==> config.mk <==
export PLATFORM = ihp-sg13g2
export DESIGN_NAME = test017_switch_fields
export DESIGN_NICKNAME = d
export VERILOG_FILES = /design/src/rtl/test017_pkg.sv /design/src/rtl/field_reg32.sv /design/src/rtl/test017_switch_fields.sv
export SDC_FILE = /design/constraint.sdc
export NUM_CORES = 1
export LEC_CHECK = 0
export BUFFER_PORTS_ARGS = -buffer_cell sg13g2_buf_4
export CAP_MARGIN = 10
export CORE_MARGIN = 25
export CORE_UTILIZATION = 51
export CTS_CLUSTER_DIAMETER = 120
export DETAILED_ROUTE_END_ITERATION = 8
export PLACE_DENSITY = 0.86
export SETUP_SLACK_MARGIN = 0.5
export SLEW_MARGIN = 20
export SYNTH_ARGS = -nofsm -noshare
export SYNTH_HDL_FRONTEND = slang
export SYNTH_SLANG_ARGS = --single-unit
==> constraint.sdc <==
create_clock -name clk -period 1.2 [get_ports clk]
set_input_delay 0.06 -clock clk [delete_from_list [all_inputs] [get_ports clk]]
set_output_delay 0.06 -clock clk [all_outputs]
set_load 0.01 [all_outputs]
==> src/rtl/test017_pkg.sv <==
// rtl/test017_pkg.sv - shared types and constants for the switch-fields method block
package test017_pkg;

  localparam int NUM_FIELDS = 4;

  localparam logic [31:0] C0 = 32'd100;
  localparam logic [31:0] C1 = 32'd200;
  localparam logic [31:0] C2 = 32'd300;
  localparam logic [31:0] C3 = 32'd400;

  typedef enum logic [2:0] {
    ST_IDLE    = 3'd0,
    ST_DECODE  = 3'd1,
    ST_WRITE   = 3'd2,
    ST_COMPARE = 3'd3,
    ST_DONE    = 3'd4
  } state_t;

  // Constant the method writes into the field chosen by sel.
  function automatic logic [31:0] case_const(input logic [1:0] sel);
    case (sel)
      2'd0:    case_const = C0;
      2'd1:    case_const = C1;
      2'd2:    case_const = C2;
      default: case_const = C3;
    endcase
  endfunction

endpackage

==> src/rtl/field_reg32.sv <==
// rtl/field_reg32.sv - 32-bit field register with external write and priority method write
module field_reg32 (
  input  logic        clk,
  input  logic        reset,
  input  logic        ext_we,
  input  logic [31:0] ext_in,
  input  logic        m_we,
  input  logic [31:0] m_data,
  output logic [31:0] value_o
);

  logic [31:0] value_q;
  logic [31:0] value_d;

  // Method write overrides a same-cycle external write.
  always_comb begin
    value_d = value_q;
    if (m_we) begin
      value_d = m_data;
    end else if (ext_we) begin
      value_d = ext_in;
    end
  end

  // Field storage, cleared by reset.
  always_ff @(posedge clk or negedge reset) begin
    if (!reset) begin
      value_q <= '0;
    end else begin
      value_q <= value_d;
    end
  end

  assign value_o = value_q;

endmodule

==> src/rtl/test017_switch_fields.sv <==
// rtl/test017_switch_fields.sv - four public fields plus the test(idx) method FSM
module test017_switch_fields
  import test017_pkg::*;
(
  input  logic        clk,
  input  logic        reset,
  input  logic [31:0] test0_in,
  input  logic        test0_we,
  output logic [31:0] test0_out,
  input  logic [31:0] test1_in,
  input  logic        test1_we,
  output logic [31:0] test1_out,
  input  logic [31:0] test2_in,
  input  logic        test2_we,
  output logic [31:0] test2_out,
  input  logic [31:0] test3_in,
  input  logic        test3_we,
  output logic [31:0] test3_out,
  input  logic [31:0] test_idx,
  input  logic        test_req,
  output logic        test_busy,
  output logic        test_return
);

  state_t      state_q, state_d;
  logic [31:0] idx_q, idx_d;
  logic [1:0]  sel_q, sel_d;
  logic        valid_q, valid_d;
  logic        cmp_q, cmp_d;
  logic        ret_q, ret_d;

  logic [31:0] ext_in   [NUM_FIELDS];
  logic        ext_we   [NUM_FIELDS];
  logic [31:0] field_val[NUM_FIELDS];
  logic        m_we     [NUM_FIELDS];
  logic [31:0] m_data;

  assign ext_in[0] = test0_in;
  assign ext_in[1] = test1_in;
  assign ext_in[2] = test2_in;
  assign ext_in[3] = test3_in;
  assign ext_we[0] = test0_we;
  assign ext_we[1] = test1_we;
  assign ext_we[2] = test2_we;
  assign ext_we[3] = test3_we;

  assign m_data = case_const(sel_q);

  for (genvar k = 0; k < NUM_FIELDS; k++) begin : g_field
    assign m_we[k] = (state_q == ST_WRITE) && valid_q && (sel_q == k[1:0]);

    field_reg32 u_field (
      .clk     (clk),
      .reset   (reset),
      .ext_we  (ext_we[k]),
      .ext_in  (ext_in[k]),
      .m_we    (m_we[k]),
      .m_data  (m_data),
      .value_o (field_val[k])
    );
  end

  assign test0_out = field_val[0];
  assign test1_out = field_val[1];
  assign test2_out = field_val[2];
  assign test3_out = field_val[3];

  // State and datapath registers; reset abandons any call in flight.
  always_ff @(posedge clk or negedge reset) begin
    if (!reset) begin
      state_q <= ST_IDLE;
      idx_q   <= '0;
      sel_q   <= '0;
      valid_q <= 1'b0;
      cmp_q   <= 1'b0;
      ret_q   <= 1'b0;
    end else begin
      state_q <= state_d;
      idx_q   <= idx_d;
      sel_q   <= sel_d;
      valid_q <= valid_d;
      cmp_q   <= cmp_d;
      ret_q   <= ret_d;
    end
  end

  // Next-state sequencing and per-state datapath updates.
  always_comb begin
    state_d = state_q;
    idx_d   = idx_q;
    sel_d   = sel_q;
    valid_d = valid_q;
    cmp_d   = cmp_q;
    ret_d   = ret_q;
    case (state_q)
      ST_IDLE: begin
        if (test_req) begin
          idx_d   = test_idx;
          state_d = ST_DECODE;
        end
      end
      ST_DECODE: begin
        // Negative indices have bit 31 set, so one upper-bits test covers both ranges.
        sel_d   = idx_q[1:0];
        valid_d = (idx_q[31:2] == 30'd0);
        state_d = ST_WRITE;
      end
      ST_WRITE: begin
        state_d = ST_COMPARE;
      end
      ST_COMPARE: begin
        cmp_d   = valid_q && (field_val[sel_q] == case_const(sel_q));
        state_d = ST_DONE;
      end
      ST_DONE: begin
        ret_d   = cmp_q;
        state_d = ST_IDLE;
      end
      default: state_d = ST_IDLE;
    endcase
  end

  // Handshake outputs: busy for every non-idle state, return held between calls.
  always_comb begin
    test_busy   = (state_q != ST_IDLE);
    test_return = ret_q;
  end

endmodule

==> results of run 1 <==
[cell usage after synthesis (all sizes together)]
master / count
a21o: 1
nand3b: 1
a22oi: 2
dfrbpq: 168
inv: 9
nand4: 8
nor2: 128
nor3: 8
o21ai: 24
mux2: 36
nand3: 3
or2: 3
and4: 2
and2: 1
nand2: 4
xnor2: 1
a21oi: 117
nand2b: 24
buf: 50
nor2b: 119
nor4: 32
[cells by family after synthesis]
family / count (synthesis) / synth area share (%)
compound gates: 144 / 9.60
buf+inv: 59 / 4.24
mux: 36 / 4.78
simple gates: 333 / 21.1
flops: 168 / 60.2
xor+xnor: 1 / 0.106
[what timing repair did]
action	CTS
endpoints found under the hold margin	161
cloned	0
setup buffers	40
resized for setup	275
setup endpoints to repair	295
pin swaps	54
hold buffers	165
[per-stage QoR]
| stage | instance area, um^2 | hold WS [ns] |
|---|---|---|
| CTS | 24900 | 0.0144 |
| detailed placement | 18600 | 0.244 |
| floorplan | 14000 | 0.157 |
| global placement | 18600 | 0.241 |
==> impl_metrics.py, run 1 <==
metrics = {
    "floorplan": {
        "start_util_pct": 52.8,
        "die_h_um": 214,
        "io_pins": 297,
        "die_w_um": 214,
        "rows": 42,
    },
    "clock_tree": {
        "cts_sinks": 168,
        "root_buffer": "buf_8",
        "clock_path_buffers": 3,
        "htreeDepth": 5,
        "numCtsBuffers": 49,
    },
    "status": {
        "error_line": "[ERROR DPL-0038] Utilization greater than 100%, impossible to legalize",
        "haltStage": "global routing (5_1_grt)",
        "status": "stopped before the end",
    },
    "logic_synthesis": {
        "seq_area_frac_synth_pct": 60.2,
        "synth_top_area_cell": "dfrbpq_1",
        "ys_ff_latch": 168,
        "syn_nets": 908,
        "syn_area_per_cell_um2": 18.5,
        "syn_inst": 741,
        "synth_area_leaders": "dfrbpq_1 60%, nor2b_1 7.9%, a21oi_1 7.8%",
        "synth_cell_types": 26,
        "synth_warnings": 1,
        "synth_top_area_share_pct": 60.2,
        "syn_area_mm2": 0.0137,
    },
    "timing": {
        "worst-ep-kind": "register data pin",
        "crit_endpoint": "cmp_q$_DFFE_PN0P_/D",
    },
    "placed_design": {
        "dp_cells": 1100,
        "dp_hpwl_um": 30100,
        "gp_congestion": 0.626,
        "pre_cts_ws_ns": -0.0230,
        "io_buffers": 296,
    },
    "global_route": {
        "grt_max_degree": 17,
    },
}
==> run 2: changes to the inputs <==
CORE_UTILIZATION = 40   (was 51)
CTS_CLUSTER_DIAMETER = not set   (was 120)
PLACE_DENSITY = not set   (was 0.86)
PLACE_DENSITY_LB_ADDON = 0.15   (was not set)
SETUP_SLACK_MARGIN = not set   (was 0.5)
==> run 2 against run 1 <==
Area after synthesis unchanged. Synthesized cell count did not move. The flow now finishes, with violations (fanout limit).
==> impl_metrics.py, run 2 <==
metrics = {
    "status": {
        "status": "finished, violations left",
        "failed_checks": "fanout limit",
    },
    "power": {
        "switching_share_pct": 18.5,
        "seqPwrFrac_pct": 51.5,
        "p_sw_mw": 3.32,
        "comb_power_share_pct": 16.5,
        "peakVddDrop_v": 0.0146,
        "internal_power_mw": 14.6,
        "p_leak_nw": 906,
        "p_clk_share_pct": 32.0,
        "total_power_mw": 18.0,
        "cellPowerDensity_mw_per_mm2": 778,
    },
    "timing": {
        "finalSetupViolations": 0,
        "min_period_ns": 1.14,
        "hold_viol_final": 0,
        "fin_setup_tns_ns": 0,
        "tightest_slew_ns": 0.238,
        "fmax_mhz": 874,
        "rsz0062_at_grt": "yes",
        "drv_fanout": 1,
        "slew_headroom_pct": 90.5,
        "slew_viol_final": 0,
        "layout_worst_path_cycle_share_pct": 95.4,
        "layout_setup_ws_ns": 0.0557,
        "finClkSkew_ns": 0.00483,
    },
    "detailed_routing": {
        "first_iter_violations": 354,
        "ant_nets": 0,
        "num_vias": 7208,
        "viasPerCell": 5.30,
        "routed_wirelength_um": 39500,
        "drc": 0,
        "drt_pass1_iterations": 4,
        "wl_per_cell_um": 29.0,
    },
    "floorplan": {
        "rows": 48,
        "die_w_um": 235,
        "core-area_mm2": 0.0334,
        "die_area_mm2": 0.0552,
        "die_h_um": 235,
        "start_util_pct": 40.9,
        "n_tap_cell": 0,
        "io_pins": 297,
    },
    "worst_hold_path": {
        "hold_path_class": "in -> reg",
        "whs_endpoint": "g_field[1].u_field.value_o[1]$_DFFE_PN0P_",
        "min_path_cells": 4,
        "min-delay-start": "test1_we",
    },
    "final_layout": {
        "diodes": 0,
        "mostFrequentLayoutCells": "298 x buf_4, 169 x dlygate4sd3_1, 166 x dfrbpq_1, 126 x nor2_1, 119 x nor2b_1",
        "largest_reg_flops": 128,
        "drive_gt1_share_pct": 29.0,
        "final_common_cell": "buf_4",
        "nets": 1520,
        "nFillCells": 1457,
        "area_delta_synth_final_pct": 68.7,
        "fin_cells": 1359,
    },
    "logic_synthesis": {
        "synth_top_area_cell": "dfrbpq_1",
        "yosys-top-cells-count": "168 x dfrbpq_1, 127 x nor2_1, 119 x nor2b_1",
        "syn_area_mm2": 0.0137,
        "syn_area_per_cell_um2": 18.5,
        "synthFlopType": "dfrbpq_1",
        "synth_warnings": 1,
        "seq_area_frac_synth_pct": 60.2,
        "ys_ff_latch": 168,
        "synth.most_common_cell": "dfrbpq_1",
        "syn_nets": 908,
        "synth_top_area_share_pct": 60.2,
        "synth_cell_types": 26,
        "syn_inst": 741,
        "synth_area_leaders": "dfrbpq_1 60%, nor2b_1 7.9%, a21oi_1 7.8%",
    },
    "clock_tree": {
        "htreeDepth": 5,
        "numCtsBuffers": 49,
        "clock_path_buffers": 3,
        "root_buffer": "buf_8",
        "cts_sinks": 168,
        "clock_latency_ns": 0.37,
        "clkSlewWorstSetupHoldPaths_ns": 0.03,
        "cts_tree": "built",
    },
    "placed_design": {
        "io_buffers": 296,
        "pre_cts_ws_ns": -0.0627,
        "dp_cells": 1129,
        "dp_hpwl_um": 30000,
        "gp_congestion": 0.615,
    },
    "setup_path": {
        "r2r_slack_ns": 0.06,
        "cpLargestDelayFamily": "simple AND/OR/NAND/NOR gates",
        "reg2reg_to": "cmp_q$_DFFE_PN0P_",
        "slowest_delay_ns": 0.20,
        "slowest_stage": "and4_1",
        "startpoint_type": "flop",
        "end_kind": "flop",
        "critical_path_class": "reg -> reg",
        "crit_required_ns": 1.44,
        "timing.rr.start": "g_field[2].u_field.value_o[24]$_DFFE_PN0P_",
        "crit_path_cell_trace": "nor4_2 > and4_1 > nand4_1 > a21oi_1 > o21ai_1 > o21ai_1",
        "cp_data_arrival_time_ns": 1.38,
        "crit_top_cell": "o21ai_1",
        "worst-path-buf-inv": 0,
        "reg2reg_depth": 6,
        "cp_max_fo": 2,
    },
    "global_route": {
        "grt_pass1_vias": 7815,
        "overflow": 0,
        "grt_max_degree": 17,
        "grt_usage_pct": 9.42,
        "grt_pass1_wl_um": 58400,
        "grt_antenna_before_repair": 0,
    },
    "flow_run": {
        "maxCapViolCount": 0,
    },
}
## run 2: cell counts after synthesis
No cell type changed its count.
## run 2: worst max-delay path by stage
stage | start | end | slack [ns] | cells after the start
global route | g_field[0].u_field.value_o[21]$_DFFE_PN0P_ | cmp_q$_DFFE_PN0P_ | -0.06 | 7
CTS | g_field[2].u_field.value_o[24]$_DFFE_PN0P_ | cmp_q$_DFFE_PN0P_ | 0.003 | 6
finish | g_field[2].u_field.value_o[24]$_DFFE_PN0P_ | cmp_q$_DFFE_PN0P_ | 0.06 | 6
detailed placement | sel_q[0]$_DFFE_PN0P_ | cmp_q$_DFFE_PN0P_ | -0.06 | 6
floorplan | state_q[0]$_DFFE_PN0P_ | g_field[0].u_field.value_o[6]$_DFFE_PN0P_ | 0.22 | 6
global placement | sel_q[0]$_DFFE_PN0P_ | cmp_q$_DFFE_PN0P_ | -0.01 | 7
## run 2: logic make-up after synthesis
logic type | count (synthesis) | synth area share, %
DFF | 168 | 60.2
and+or+nand+nor | 333 | 21.1
muxes | 36 | 4.78
buffers and inverters | 59 | 4.24
xor gates and xnor gates | 1 | 0.106
AOI/OAI and AO/OA | 144 | 9.60
## run 2: power groups by stage
stage                     logic [mW]  clock network, mW  registers (mW)
after global routing            3.20               6.07            9.36
after floorplan                 1.31                  0            9.18
after detailed placement        2.53                  0            9.30
after CTS                       2.93               5.82            9.26
after global placement          2.51                  0            9.29
final                           2.96               5.76            9.25
## run 2: cell type report
class / count / area (um^2) / area share (%)
Clock inverter: 8 / 43.5 / 0.189
Clock buffer: 49 / 1500 / 6.52
Multi-Input combinational cell: 514 / 4940 / 21.4
Timing Repair Buffer: 611 / 8310 / 36.0
Sequential cell: 168 / 8230 / 35.7
Inverter: 9 / 49.0 / 0.212
## run 2: per-layer routing
| metal | vias up | global-route usage, % | share of wire (%) | wire, um |
|---|---|---|---|---|
| Metal1 | 3887 | - | - | - |
| Metal2 | 3228 | 22.5 | 52 | 20700 |
| Metal3 | 93 | 15.8 | 46 | 18100 |
| Metal4 | 0 | 0.159 | 1.6 | 647 |
| Metal5 | - | 0 | 0 | 0 |
## run 2: per-stage QoR
step                      utilization (%)  area [um^2]  hold slack, ns
after floorplan                         -        13700           0.157
after global placement               55.6        18600           0.239
after detailed placement             55.6        18600           0.243
after CTS                            68.7        23000          0.0194
after global routing                 69.0        23100          0.0420
final                                69.0        23100          0.0401
## run 2: worst reg2reg max path, stage delays in order (launching register included)
cell and delay (ns):
dfrbpq_1 0.18, nor4_2 0.16, and4_1 0.20, nand4_1 0.19, a21oi_1 0.13, o21ai_1 0.07, o21ai_1 0.09
## run 2: what timing repair did
item                       CTS  global route
setup endpoints to repair   33            41
hold buffers               169             0
hold endpoints to repair   162             0
pin swaps                    3            11
gates resized for setup      5            11
setup buffers                1             3
Note: power is estimated with default switching activity, not from simulation.
==> run 3: changes to the inputs <==
clock period = 1.34 ns   (was 1.2 ns; I/O delays follow)
==> run 3 against run 2 <==
The flow still finishes with violations (fanout limit). Clock power decreased by 9.9%. Flip-flop and latch count unchanged. Largest power group unchanged. Total power decreased by 11%.
==> impl_metrics.py, run 3 (synthesis gave the netlist of run 2 again) <==
metrics = {
    "status": {
        "status": "finished, violations left",
        "failed_checks": "fanout limit",
    },
    "global_route": {
        "use_metal3_pct": 15.8,
        "use_metal4_pct": 0.222,
        "grt_usage_pct": 9.61,
        "grt_max_degree": 17,
        "grt_antenna_before_repair": 0,
        "overflow": 0,
        "gr-usage-metal2_pct": 23.1,
        "grt_pass1_vias": 7840,
        "grt_pass1_wl_um": 59300,
        "top_usage_layer": "Metal2",
    },
    "clock_tree": {
        "clock_path_buffers": 3,
        "cts_sinks": 168,
        "numCtsBuffers": 49,
        "clkSlewWorstSetupHoldPaths_ns": 0.03,
        "cts_tree": "built",
        "root_buffer": "buf_8",
        "clock_latency_ns": 0.37,
        "htreeDepth": 5,
    },
    "timing": {
        "tightest_slew_ns": 0.234,
        "fmax_mhz": 829,
        "rsz0062_at_grt": "yes",
        "drv_fanout": 1,
        "min_period_ns": 1.21,
        "layout_worst_path_cycle_share_pct": 90.0,
        "finClkSkew_ns": 0.00348,
        "slew_headroom_pct": 90.7,
        "slew_viol_final": 0,
        "hold_viol_final": 0,
        "finalSetupViolations": 0,
    },
    "power": {
        "total_power_mw": 16.0,
        "peakVddDrop_v": 0.00986,
        "p_leak_nw": 921,
        "cellPowerDensity_mw_per_mm2": 706,
    },
    "detailed_routing": {
        "routed_wirelength_um": 39900,
        "num_vias": 7179,
        "drt_pass1_iterations": 4,
        "first_iter_violations": 357,
        "drc": 0,
        "ant_nets": 0,
        "wl_per_cell_um": 30.2,
        "viasPerCell": 5.43,
    },
    "final_layout": {
        "diodes": 0,
        "drive_gt1_share_pct": 28.3,
        "area_delta_synth_final_pct": 65.9,
        "final_common_cell": "buf_4",
        "final_util_pct": 67.9,
        "largest_reg_flops": 128,
        "nets": 1483,
        "mostFrequentLayoutCells": "297 x buf_4, 171 x dlygate4sd3_1, 167 x dfrbpq_1, 127 x nor2_1, 119 x nor2b_1",
    },
    "floorplan": {
        "core-area_mm2": 0.0334,
        "die_area_mm2": 0.0552,
        "start_util_pct": 40.9,
        "die_h_um": 235,
        "die_w_um": 235,
        "io_pins": 297,
        "rows": 48,
        "n_tap_cell": 0,
    },
    "setup_path": {
        "r2r_slack_ns": 0.13,
        "cp_data_arrival_time_ns": 1.45,
        "end_kind": "flop",
        "startpoint_type": "flop",
        "critical_path_class": "reg -> reg",
        "cp_max_fo": 8,
        "crit_required_ns": 1.58,
    },
    "worst_hold_path": {
        "hold_path_class": "in -> reg",
    },
    "flow_run": {
        "maxCapViolCount": 0,
    },
    "placed_design": {
        "dp_hpwl_um": 30000,
        "gp_congestion": 0.605,
        "io_buffers": 296,
    },
}
-- run 3: changes by cell type in the layout (fill, tap and decap cells not counted) --
| cell | before | now |
|---|---|---|
| dfrbpq_2 | 2 | 1 |
| nor4_1 | 26 | 29 |
| buf_1 | 110 | 85 |
| nor2_2 | 2 | 1 |
| buf_8 | 41 | 37 |
| nor2_1 | 126 | 127 |
| a21oi_2 | 1 | 0 |
| nor4_2 | 6 | 3 |
| dlygate4sd3_1 | 169 | 171 |
| dfrbpq_1 | 166 | 167 |
| buf_4 | 298 | 297 |
| buf_2 | 26 | 17 |
| a21oi_1 | 116 | 117 |
-- run 3: final timing paths --
check / start / endpoint / depth (start not counted)
hold / removal: test3_we / g_field[3].u_field.value_o[5]$_DFFE_PN0P_ / 4
setup / recovery: sel_q[0]$_DFFE_PN0P_ / cmp_q$_DFFE_PN0P_ / 6
hold reg to reg: state_q[2]$_DFFE_PN0P_ / state_q[1]$_DFFE_PN0P_ / 1
setup reg to reg: sel_q[0]$_DFFE_PN0P_ / cmp_q$_DFFE_PN0P_ / 6
max in group asynchronous: reset / g_field[3].u_field.value_o[26]$_DFFE_PN0P_ / 4
min in group asynchronous: reset / g_field[1].u_field.value_o[20]$_DFFE_PN0P_ / 2
-- run 3: area by class of cell --
type / count / area [um^2]
flip-flops and latches: 168 / 8230
fillers: 1489 / 10700
clock buffers: 49 / 1500
multi-input cells: 514 / 4900
inverters: 9 / 49.0
repair buffers: 574 / 7970
clock inverters: 8 / 43.5
-- run 3: metal layers --
metal,routed length [um],vias up
Metal5,1,-
Metal4,1180,2
Metal2,20400,3262
Metal3,18300,111
Metal1,-,3804
-- run 3: metrics by stage --
stage / cells / instance area [um^2] / setup slack, ns / setup TNS (ns) / hold slack, ns
finish: 1322 / 22700 / 0.134 / 0 / 0.0442
detailed placement: 1094 / 18300 / -0.0855 / -0.704 / 0.248
global route: 1322 / 22700 / 0.00887 / 0 / 0.0356
CTS: 1322 / 22600 / 0.0232 / 0 / 0.0132
floorplan: 741 / 13700 / 0.364 / 0 / 0.164
global placement: 1092 / 18300 / -0.0370 / -0.0370 / 0.246
-- run 3: repair_timing --
action	CTS	global route
pin swaps	0	3
setup buffers	0	1
resized for setup	2	5
hold buffers	171	0
endpoints found under the hold margin	162	0
setup endpoints to repair	9	14
-- run 3: worst max-delay path, cell delays in order, from the launching register on --
cell and delay (ns):
dfrbpq_2 0.25, nor4_1 0.23, nand4_1 0.19, nor4_2 0.13, or2_1 0.12, a21oi_1 0.06, o21ai_1 0.09
-- run 3: report_power, final --
part           internal (mW)  total, mW  switching, mW
clock network           3.56       5.19           1.63
registers               7.87       8.30          0.429
logic                   1.61       2.54          0.933
total                   13.0       16.0           2.99
